## src/rtl/dunit_pkg.sv

```systemverilog
// Shared constants and types for the debug-unit controller.
// Latency: n/a (declarations only).
// Backpressure: n/a.
//
// Contents: UART command codes, controller state enum, UART byte width.
package dunit_pkg;

   localparam int NB_BYTE = 8;

   localparam logic [NB_BYTE-1:0] CMD_LOAD = 8'h4C;  // 'L'
   localparam logic [NB_BYTE-1:0] CMD_RUN  = 8'h43;  // 'C'
   localparam logic [NB_BYTE-1:0] CMD_STEP = 8'h53;  // 'S'

   localparam int BYTES_PER_WORD = 4;

   typedef enum logic [2:0] {
      IDLE,
      LOAD_CNT,
      LOAD_BYTE,
      LOAD_WRITE,
      RUN,
      STEP,
      SEND
   } dunit_state_t;

endpackage

```

## src/rtl/debug_unit_ctrl_if.sv

```systemverilog
// Bundle of UART, pipeline-status and debug-port signals around the debug unit.
// Latency: n/a (wiring only).
// Backpressure: tx side uses a start/done handshake; rx side has none (strobe only).
//
// Modports: master = debug-unit controller, slave = UART/pipeline/memory side.
interface debug_unit_ctrl_if #(
   parameter int NB_REG  = 32,
   parameter int NB_BYTE = 8
);

   logic [NB_BYTE-1:0] i_rx_data;
   logic               i_rx_valid;
   logic               i_halt;
   logic [NB_REG-1:0]  i_pc;
   logic               i_tx_done;
   logic [NB_BYTE-1:0] o_tx_data;
   logic               o_tx_start;
   logic               o_dunit_clk_en;
   logic               o_dunit_w_en;
   logic [NB_REG-1:0]  o_dunit_mem_addr;
   logic [NB_REG-1:0]  o_dunit_mem_data;

   modport master (
      input  i_rx_data, i_rx_valid, i_halt, i_pc, i_tx_done,
      output o_tx_data, o_tx_start, o_dunit_clk_en, o_dunit_w_en,
             o_dunit_mem_addr, o_dunit_mem_data
   );

   modport slave (
      output i_rx_data, i_rx_valid, i_halt, i_pc, i_tx_done,
      input  o_tx_data, o_tx_start, o_dunit_clk_en, o_dunit_w_en,
             o_dunit_mem_addr, o_dunit_mem_data
   );

endinterface

```

## src/rtl/dunit_tx_serializer.sv

```systemverilog
// Sends a captured word to the UART transmitter as 4 bytes, MSB first.
// Latency: first o_tx_start one cycle after i_load; each next start one cycle after i_tx_done.
// Backpressure: waits for i_tx_done per byte; o_busy stays high until the last done.
//
// Ports: i_load/i_word capture the word; o_tx_data/o_tx_start/i_tx_done form the
// transmitter handshake; o_last_done flags the cycle of the final i_tx_done.
module dunit_tx_serializer #(
   parameter int NB_REG  = 32,
   parameter int NB_BYTE = 8
) (
   input  logic               i_clk,
   input  logic               i_reset,
   input  logic               i_load,
   input  logic [NB_REG-1:0]  i_word,
   input  logic               i_tx_done,
   output logic [NB_BYTE-1:0] o_tx_data,
   output logic               o_tx_start,
   output logic               o_busy,
   output logic               o_last_done
);

   // Holds only the bytes not yet handed to the transmitter.
   logic [NB_REG-NB_BYTE-1:0] rest_q;
   logic [1:0]                byte_idx;

   assign o_last_done = o_busy && i_tx_done && (byte_idx == 2'd3);

   always_ff @(posedge i_clk or negedge i_reset) begin
      if (!i_reset) begin
         rest_q     <= '0;
         byte_idx   <= '0;
         o_tx_data  <= '0;
         o_tx_start <= 1'b0;
         o_busy     <= 1'b0;
      end else begin
         o_tx_start <= 1'b0;
         if (i_load) begin
            o_tx_data  <= i_word[NB_REG-1 -: NB_BYTE];
            rest_q     <= i_word[NB_REG-NB_BYTE-1:0];
            byte_idx   <= '0;
            o_tx_start <= 1'b1;
            o_busy     <= 1'b1;
         end else if (o_busy && i_tx_done) begin
            if (byte_idx == 2'd3) begin
               o_busy <= 1'b0;
            end else begin
               // o_tx_data only changes here, so it is stable for the whole byte.
               o_tx_data  <= rest_q[NB_REG-NB_BYTE-1 -: NB_BYTE];
               rest_q     <= rest_q << NB_BYTE;
               byte_idx   <= byte_idx + 2'd1;
               o_tx_start <= 1'b1;
            end
         end
      end
   end

endmodule

```

## src/rtl/debug_unit_ctrl.sv

```systemverilog
// Debug-unit controller: UART command decode, program load, run/step clock gating, PC report.
// Latency: memory write one cycle after the 4th data byte; clk_en one cycle after 'C'/'S'.
// Backpressure: none on rx (bytes outside accepting states are dropped); tx waits on i_tx_done.
//
// Ports: i_clk, i_reset (async, active-low); dbg carries UART rx/tx, i_halt/i_pc from
// the pipeline and the registered debug ports o_dunit_clk_en/w_en/mem_addr/mem_data.
module debug_unit_ctrl #(
   parameter int NB_REG   = 32,
   parameter int NB_WIDHT = 9,
   parameter int NB_BYTE  = 8
) (
   input  logic                 i_clk,
   input  logic                 i_reset,
   debug_unit_ctrl_if.master    dbg
);

   import dunit_pkg::*;

   localparam int NB_IDX = NB_WIDHT - 2;

   dunit_state_t         state;
   logic [3*NB_BYTE-1:0] shift_q;     // first three bytes of the word in flight
   logic [1:0]           byte_cnt;
   logic [NB_IDX-1:0]    word_idx;    // wraps naturally at 2**(NB_WIDHT-2)
   logic [NB_BYTE-1:0]   words_left;

   logic                 clk_en_q;
   logic                 w_en_q;
   logic [NB_REG-1:0]    mem_addr_q;
   logic [NB_REG-1:0]    mem_data_q;

   logic                 tx_load;
   logic                 tx_busy;
   logic                 tx_last_done;
   logic [NB_BYTE-1:0]   tx_data;
   logic                 tx_start;

   // PC is captured on the edge that enters SEND.
   assign tx_load = ((state == RUN) && dbg.i_halt) || (state == STEP);

   always_ff @(posedge i_clk or negedge i_reset) begin
      if (!i_reset) begin
         state      <= IDLE;
         shift_q    <= '0;
         byte_cnt   <= '0;
         word_idx   <= '0;
         words_left <= '0;
         clk_en_q   <= 1'b0;
         w_en_q     <= 1'b0;
         mem_addr_q <= '0;
         mem_data_q <= '0;
      end else begin
         w_en_q <= 1'b0;
         case (state)
            IDLE: begin
               if (dbg.i_rx_valid) begin
                  case (dbg.i_rx_data)
                     CMD_LOAD: state <= LOAD_CNT;
                     CMD_RUN: begin
                        // Already halted: RUN spends one cycle with the clock gated.
                        clk_en_q <= ~dbg.i_halt;
                        state    <= RUN;
                     end
                     CMD_STEP: begin
                        clk_en_q <= 1'b1;
                        state    <= STEP;
                     end
                     default: ;
                  endcase
               end
            end
            LOAD_CNT: begin
               if (dbg.i_rx_valid) begin
                  if (dbg.i_rx_data == '0) begin
                     state <= IDLE;
                  end else begin
                     words_left <= dbg.i_rx_data;
                     word_idx   <= '0;
                     byte_cnt   <= '0;
                     state      <= LOAD_BYTE;
                  end
               end
            end
            LOAD_BYTE: begin
               if (dbg.i_rx_valid) begin
                  if (byte_cnt == 2'd3) begin
                     w_en_q     <= 1'b1;
                     mem_addr_q <= NB_REG'({word_idx, 2'b00});
                     mem_data_q <= NB_REG'({shift_q, dbg.i_rx_data});
                     byte_cnt   <= '0;
                     state      <= LOAD_WRITE;
                  end else begin
                     shift_q  <= {shift_q[2*NB_BYTE-1:0], dbg.i_rx_data};
                     byte_cnt <= byte_cnt + 2'd1;
                  end
               end
            end
            LOAD_WRITE: begin
               word_idx   <= word_idx + NB_IDX'(1);
               words_left <= words_left - NB_BYTE'(1);
               state      <= (words_left == NB_BYTE'(1)) ? IDLE : LOAD_BYTE;
            end
            RUN: begin
               if (dbg.i_halt) begin
                  clk_en_q <= 1'b0;
                  state    <= SEND;
               end else begin
                  clk_en_q <= 1'b1;
               end
            end
            STEP: begin
               clk_en_q <= 1'b0;
               state    <= SEND;
            end
            SEND: begin
               if (tx_last_done) state <= IDLE;
            end
            default: state <= IDLE;
         endcase
      end
   end

   dunit_tx_serializer #(
      .NB_REG  (NB_REG),
      .NB_BYTE (NB_BYTE)
   ) u_tx_ser (
      .i_clk       (i_clk),
      .i_reset     (i_reset),
      .i_load      (tx_load),
      .i_word      (dbg.i_pc),
      .i_tx_done   (dbg.i_tx_done),
      .o_tx_data   (tx_data),
      .o_tx_start  (tx_start),
      .o_busy      (tx_busy),
      .o_last_done (tx_last_done)
   );

   assign dbg.o_tx_data        = tx_data;
   assign dbg.o_tx_start       = tx_start;
   assign dbg.o_dunit_clk_en   = clk_en_q;
   assign dbg.o_dunit_w_en     = w_en_q;
   assign dbg.o_dunit_mem_addr = mem_addr_q;
   assign dbg.o_dunit_mem_data = mem_data_q;

endmodule

```

## src/flat_wrapper.sv

```systemverilog
// flat-port wrapper written by rule: the top's interface ports become plain ports
module debug_unit_ctrl_flat import dunit_pkg::*;
#(
   parameter int NB_REG   = 32,
   parameter int NB_WIDHT = 9,
   parameter int NB_BYTE  = 8
)
  (i_clk, i_reset, dbg_i_rx_data, dbg_i_rx_valid, dbg_i_halt, dbg_i_pc, dbg_i_tx_done, dbg_o_tx_data, dbg_o_tx_start, dbg_o_dunit_clk_en, dbg_o_dunit_w_en, dbg_o_dunit_mem_addr, dbg_o_dunit_mem_data);
  debug_unit_ctrl_if #(.NB_REG(NB_REG), .NB_BYTE(NB_BYTE)) dbg_i ();
  input  logic i_clk;
  input  logic i_reset;
  input wire logic [$bits(dbg_i.i_rx_data)-1:0] dbg_i_rx_data;
  input wire logic [$bits(dbg_i.i_rx_valid)-1:0] dbg_i_rx_valid;
  input wire logic [$bits(dbg_i.i_halt)-1:0] dbg_i_halt;
  input wire logic [$bits(dbg_i.i_pc)-1:0] dbg_i_pc;
  input wire logic [$bits(dbg_i.i_tx_done)-1:0] dbg_i_tx_done;
  output wire logic [$bits(dbg_i.o_tx_data)-1:0] dbg_o_tx_data;
  output wire logic [$bits(dbg_i.o_tx_start)-1:0] dbg_o_tx_start;
  output wire logic [$bits(dbg_i.o_dunit_clk_en)-1:0] dbg_o_dunit_clk_en;
  output wire logic [$bits(dbg_i.o_dunit_w_en)-1:0] dbg_o_dunit_w_en;
  output wire logic [$bits(dbg_i.o_dunit_mem_addr)-1:0] dbg_o_dunit_mem_addr;
  output wire logic [$bits(dbg_i.o_dunit_mem_data)-1:0] dbg_o_dunit_mem_data;
  assign dbg_i.i_rx_data = dbg_i_rx_data;
  assign dbg_i.i_rx_valid = dbg_i_rx_valid;
  assign dbg_i.i_halt = dbg_i_halt;
  assign dbg_i.i_pc = dbg_i_pc;
  assign dbg_i.i_tx_done = dbg_i_tx_done;
  assign dbg_o_tx_data = dbg_i.o_tx_data;
  assign dbg_o_tx_start = dbg_i.o_tx_start;
  assign dbg_o_dunit_clk_en = dbg_i.o_dunit_clk_en;
  assign dbg_o_dunit_w_en = dbg_i.o_dunit_w_en;
  assign dbg_o_dunit_mem_addr = dbg_i.o_dunit_mem_addr;
  assign dbg_o_dunit_mem_data = dbg_i.o_dunit_mem_data;
  debug_unit_ctrl #(.NB_REG(NB_REG), .NB_WIDHT(NB_WIDHT), .NB_BYTE(NB_BYTE)) u_core (.i_clk(i_clk), .i_reset(i_reset), .dbg(dbg_i));
endmodule
```

## config.mk

```make
export PLATFORM = asap7
export DESIGN_NAME = debug_unit_ctrl_flat
export DESIGN_NICKNAME = d
export VERILOG_FILES = /design/src/rtl/dunit_pkg.sv /design/src/rtl/debug_unit_ctrl_if.sv /design/src/rtl/dunit_tx_serializer.sv /design/src/rtl/debug_unit_ctrl.sv /design/src/flat_wrapper.sv
export SDC_FILE = /design/constraint.sdc
export NUM_CORES = 1
export LEC_CHECK = 0
export BUFFER_PORTS_ARGS = -buffer_cell BUFx2_ASAP7_75t_R
export CAP_MARGIN = 0
export CORE_MARGIN = 0.5
export CORE_UTILIZATION = 50
export CORNER = TC
export CTS_BUF_LIST = BUFx4_ASAP7_75t_R BUFx8_ASAP7_75t_R
export CTS_CLUSTER_DIAMETER = 20
export CTS_CLUSTER_SIZE = 16
export DETAILED_ROUTE_END_ITERATION = 10
export PLACE_DENSITY_LB_ADDON = 0.25
export SLEW_MARGIN = 10
export SYNTH_ARGS = -nofsm -noshare
export SYNTH_HDL_FRONTEND = slang
export SYNTH_SLANG_ARGS = --single-unit
```

## constraint.sdc

```tcl
# times in ps, capacitances in fF
create_clock -name i_clk -period 270 [get_ports i_clk]
set_input_delay 27 -clock i_clk [delete_from_list [all_inputs] [get_ports i_clk]]
set_output_delay 27 -clock i_clk [all_outputs]
set_load 0.5 [all_outputs]
```

==> Yosys cells after proc, flatten, opt, wreduce, memory -nomap -nowiden <==
Cells that the tools add are included.
{ "word_totals": {"ramBits": 0, "latchBits": 0, "n_memories": 0, "regBits": 121, "word_cells": 104, "romBits": 0, "out_inout_bits": 75, "input_bits": 45} }
{ "classes": {"reduce_logical": 19, "order_cmp": 0, "muxes": 43, "eq_ne": 22, "div": 0, "addsub": 4, "n_bitwise": 2, "multipliers": 0, "n_shift": 0} }
{ "ops": {"columns": ["cell", "count"], "rows": [
  ["24-bit 2-to-1 mux", 3],
  ["8-bit 2-to-1 mux", 5],
  ["8-bit by 7-bit == test with 1-bit output (second input constant)", 3],
  ["3-bit one-hot mux with 7 select lines", 1],
  ["2-bit 2-to-1 mux", 9],
  ["3-bit 2-to-1 mux", 6],
  ["8-bit one-hot mux with 2 select lines", 1],
  ["7-bit 2-to-1 mux", 2],
  ["7-bit one-hot mux with 2 select lines", 1],
  ["3-bit AND reduction", 4],
  ["1-bit 2-to-1 mux", 11],
  ["2-bit != test (second input constant)", 5],
  ["3-bit == test (second input constant)", 3],
  ["3-bit one-hot mux with 3 select lines", 1],
  ["8-bit by 1-bit == test with 1-bit output (second input constant)", 1],
  ["8-bit zero test", 1],
  ["2-bit nonzero test", 4],
  ["8-bit by 1-bit subtractor with 8-bit output (second input constant)", 1],
  ["7-bit by 1-bit adder with 7-bit output (second input constant)", 1],
  ["7-bit AND reduction", 1],
  ["3-bit by 2-bit == test with 1-bit output (second input constant)", 2],
  ["2-bit by 1-bit != test with 1-bit output (second input constant)", 3],
  ["2-bit by 1-bit adder with 2-bit output (second input constant)", 2],
  ["2-bit == test (second input constant)", 2],
  ["other kinds (13)", 17]
]} }

==> Logic depth before layout (Yosys ltp) <==
{ "logic_depth": {"word_depth": 5, "ltp_mapped": 7, "mapped_depth_nobuf": 6} }

==> By module <==
Synthesis repeated with hierarchy kept, for this count alone.
{ "hier_totals": {"cells_unflattened": 614, "area_unflattened_um2": 91.912} }
{ "modules_own_cells": {"columns": ["mod", "seq_area_each_um2", "area_per_inst_um2", "n_inst", "cells_per_inst"], "rows": [
  ["debug_unit_ctrl", 32.222, 61.688, 1, 421],
  ["dunit_tx_serializer", 13.647, 30.224, 1, 193]
]} }

==> Least setup slack after synthesis <==
OpenSTA, ideal clock, no wires.
{ "synth_path": {"path_type": "register to register", "from": "register u_core.state[1]", "to": "register u_core.mem_addr_q[3], in the netlist u_core.dbg.o_dunit_mem_addr[3]", "setup_time_ps": 18.8, "n_path_buf": 2, "t_arrival_ps": 253.7, "stages_incl_launch_ff": 8, "path_slack_ps": -2.5, "required_time_ps": 251.2, "period_less_slack_ps": 272.5, "path_cell_list": "DFFASRHQNx1 > INVx1 > AND4x1 > NAND2x1 > INVx1 > BUFx3 > BUFx3 > OA21x2"} }
{ "synth_between": {"elab_chain_cells": 2} }
{ "synth_lines": {"columns": ["element", "line", "rtl"], "rows": [
  ["start, declared", "debug_unit_ctrl.sv:21", "dunit_state_t state;"],
  ["start signal, assigned", "debug_unit_ctrl.sv:101", "state <= (words_left == NB_BYTE'(1)) ? IDLE : LOAD_BYTE;"],
  ["3-bit by 2-bit == test with 1-bit output", "debug_unit_ctrl.sv:54", "case (state)"],
  ["3-bit AND reduction (no source line)", null, null],
  ["end signal, assigned", "debug_unit_ctrl.sv:88", "mem_addr_q <= NB_REG'({word_idx, 2'b00});"],
  ["end, declared", "debug_unit_ctrl.sv:29", "logic [NB_REG-1:0] mem_addr_q;"]
]} }
No other way between the ends.
A chain may end at the register's enable or synchronous reset.

==> Final worst setup path <==
{ "layout_path": {"from": "register u_core.u_tx_ser.byte_idx[0]", "to": "register u_core.u_tx_ser.o_tx_data[4]"} }
{ "layout_between": {"elab_chain_cells": 3} }
{ "layout_lines": {"columns": ["element", "line", "rtl"], "rows": [
  ["start, declared", "dunit_tx_serializer.sv:24", "logic [1:0] byte_idx;"],
  ["start signal, assigned", "dunit_tx_serializer.sv:50", "byte_idx <= byte_idx + 2'd1;"],
  ["2-bit == test", "dunit_tx_serializer.sv:44", "if (byte_idx == 2'd3) begin"],
  ["2-bit by 1-bit != test with 1-bit output (no source line)", null, null],
  ["2-bit AND reduction (no source line)", null, null],
  ["end signal, assigned", "dunit_tx_serializer.sv:38", "o_tx_data <= i_word[NB_REG-1 -: NB_BYTE];"],
  ["end signal, assigned", "dunit_tx_serializer.sv:48", "o_tx_data <= rest_q[NB_REG-NB_BYTE-1 -: NB_BYTE];"],
  ["end, declared", "dunit_tx_serializer.sv:16", "output logic [NB_BYTE-1:0] o_tx_data,"]
]} }
No other way between the ends.

==> results_dict.tcl <==
set metrics [dict create \
    totalWireLength_um 1610 \
    route.detailed.drc 0 \
    rsz0062_at_grt "no" \
    slew_violations 0 \
    dp_hpwl_um 1130 \
    fin_nets 953 \
    h-tree-depth 4 \
    die_h_um 14.1 \
    grt_max_degree 76 \
    syn_inst 594 \
    drive_gt1_share_pct 36.8 \
    ys_seq_area_share_pct 53.3 \
    yosysTopAreaCell "DFFASRHQNx1" \
    dr.pass1.iters 6 \
    outcome "complete, no violations" \
    worst-path-buf-inv 1 \
    cp_slowest_cell "DFFASRHQNx1" \
    cts_sinks 121 \
    slew_headroom_pct 65.7 \
    dp_cells 906 \
    final.setup.worst_slack_ps 2.54 \
    clockBufferDepth 2 \
    synth.distinct_cells 30 \
    finalSetupTns_ps 0 \
    ys_seq_elements 121 \
    worstPathRequired_ps 326 \
    synth.avg_cell_area_um2 0.145 \
    min_period_over_period_pct 99.1 \
    startpoint_type "flip-flop" \
    cpMostUsedCell "OA211x2" \
    period_needed_ps 267 \
    hold_viol 0 \
    fin_area_um2 112 \
    routed_via_density 6.22 \
    cts_tree "built" \
    core_area_um2 169 \
    yosysWarnings 1 \
    die_area_um2 199 \
    antenna_cells 0 \
    grt_pass1_wl_um 2640 \
    grt_pass1_vias 5942 \
    synth_area_leaders "DFFASRHQNx1, NAND2x1, AO21x1" \
    syn2layout_area_growth_pct 30.0 \
    max_stage_delay_ps 78 \
    crit_family "compound AO/OA/AOI/OAI gates" \
    die_x_um 14.1 \
    netlist_area_um2 86.0 \
    gp_congestion 0.554 \
    crit_path_end_kind "flip-flop" \
    grt-ovfl-total 0 \
    finalSetupViolations 0 \
    drv_cap 0 \
    io_buffers 94 \
    crit_fanout 49 \
    tightest_slew_ps 110 \
    start_util_pct 50.8 \
    skew_ps 4.99 \
    wl_per_cell_um 1.58 \
    crit_arrival_ps 324 \
    max_freq_ghz 3.74 \
    finalNonFillerCells 1017 \
    placed_cell_area_um2 101 \
    clkTransAtPathRegs_ps 15 \
    postRouteAntennaNets 0 \
    cts-root-buf "BUFx4" \
    finalPower_mw 2.13 \
    io_pins 120 \
    post-synth-top-area-fraction_pct 53.3 \
    via_count 6324 \
    p_per_area_mw_per_mm2 19100 \
    place_ws_ps 2.80 \
    crit_chain "OA211x2 > BUFx6f > NAND2x1 > OA211x2 > AO21x1" \
    track_usage_pct 10.3 \
    path_class "flip-flop to flip-flop" \
    drt_iter0_drc 161 \
    insertion_delay_ps 77 \
    min_path_type "primary input to asynchronous set/reset pin" \
    cts_buffers 17 \
    rows 48 \
    peakVddDrop_mv 6.88 \
    p_leak_nw 83.2 \
]
[layer usage]
layer / wire [µm] / GRT usage (%) / vias up
M1: - / - / 2415
M2: 591 / 23.9 / 3417
M3: 803 / 20.7 / 398
M4: 150 / 2.69 / 90
M5: 65 / 3.50 / 2
M6: 0 / 0 / 2
M7: 0 / 0 / -
[final timing paths]
check | to | from | cells after the start | slack [ps]
setup / recovery | u_core.u_tx_ser.o_tx_data[4]$_DFFE_PN0P_ | u_core.u_tx_ser.byte_idx[0]$_DFFE_PN0P_ | 5 | 3
hold / removal | u_core.dbg.o_dunit_mem_data[8]$_DFFE_PN0P_ | i_reset | 4 | 1
setup reg to reg | u_core.u_tx_ser.o_tx_data[4]$_DFFE_PN0P_ | u_core.u_tx_ser.byte_idx[0]$_DFFE_PN0P_ | 5 | 3
hold reg to reg | u_core.shift_q[20]$_DFFE_PN0P_ | u_core.shift_q[12]$_DFFE_PN0P_ | 1 | 60
max in group asynchronous | u_core.shift_q[7]$_DFFE_PN0P_ | i_reset | 4 | 223
min in group i_clk | u_core.u_tx_ser.o_tx_data[7]$_DFFE_PN0P_ | dbg_i_pc[31] | 4 | 4
[power breakdown]
group	leakage (nW)	internal, mW	switching (mW)
clock	5.58	0.272	0.198
combinational	57.3	0.441	0.395
sequential	20.4	0.715	0.112
total	83.2	1.43	0.705
[layout by cell type, fill, tap and decap left out, drive strengths merged]
cell,n
NOR2,16
OA21,41
DFFASRHQN,121
OR5,2
NOR3,2
BUF,233
OR3,5
AND4,6
NAND2,60
AOI21,22
AO32,6
INV,104
AO221,2
OA33,1
AO222,1
OAI21,11
AO22,8
AO21,56
AND2,21
OA211,27
AOI22,2
OR2,3
TIELO,25
OAI22,1
OR4,5
AND5,2
AND3,17
TIEHI,121
[kinds of logic after synthesis]
kind of cell / count (synthesis) / share of synthesized area (%)
compound gates: 178 / 21.9
buf+inv: 154 / 9.93
simple gates: 139 / 14.7
flops: 121 / 53.3
other cells: 2 / 0.102
[area by class of cell]
class | count | area (µm²)
flip-flops and latches | 121 | 45.9
inverters | 96 | 4.21
clock buffers | 24 | 3.76
multi-input cells | 317 | 31.6
well taps | 96 | 2.80
fillers | 905 | 57.6
clock inverters | 8 | 0.554
tie cells | 146 | 6.39
repair buffers | 209 | 16.6
[Yosys cell counts]
master	n
AND2x4	1
AOI22x1	2
NOR3x1	2
AND5x1	2
BUFx2	50
OR2x2	3
OAI22x1	1
TIEHIx1	1
OR3x1	5
OR4x1	5
NAND2x1	60
AO221x1	2
OR5x1	2
AO22x1	8
OA211x2	27
TIELOx1	1
OA21x2	41
AO21x1	56
AO32x1	6
AO222x2	1
INVx1	96
AOI21x1	22
OA33x2	1
DFFASRHQNx1	121
BUFx3	8
AND2x2	20
OAI21x1	11
AND3x1	17
AND4x1	6
NOR2x1	16
[metrics by stage]
stage,util [%],hold WS [ps]
2_1_floorplan,-,5.84
3_3_place_gp,59.9,36.9
3_5_place_dp,59.9,36.9
4_1_cts,65.8,0.705
5_1_grt,66.0,0.535
6_report,66.0,1.26
[flip-flops by register name, summed over array words and instances (netlist names)]
register,flops
u_core.u_tx_ser.byte_idx,2
u_core.byte_cnt,2
u_core.words_left,8
u_core.shift_q,24
u_core.dbg.o_dunit_mem_addr,7
u_core.u_tx_ser.o_tx_data,8
u_core.u_tx_ser.o_tx_start,1
u_core.state,3
u_core.u_tx_ser.rest_q,24
u_core.word_idx,7
u_core.u_tx_ser.o_busy,1
u_core.dbg.o_dunit_mem_data,32
u_core.dbg.o_dunit_w_en,1
u_core.dbg.o_dunit_clk_en,1
[worst min-delay path, cell delays in order]
cell    delay (ps)
BUFx2           13
BUFx2           16
BUFx3           18
BUFx10          35
[what timing repair did]
action / CTS / global route
setup buffers: 0 / 1
endpoints found under the setup margin: 0 / 36
resized for setup: 0 / 6
endpoints found under the hold margin: 68 / 0
hold buffers: 78 / 0
(Power assumes the default switching activity.)
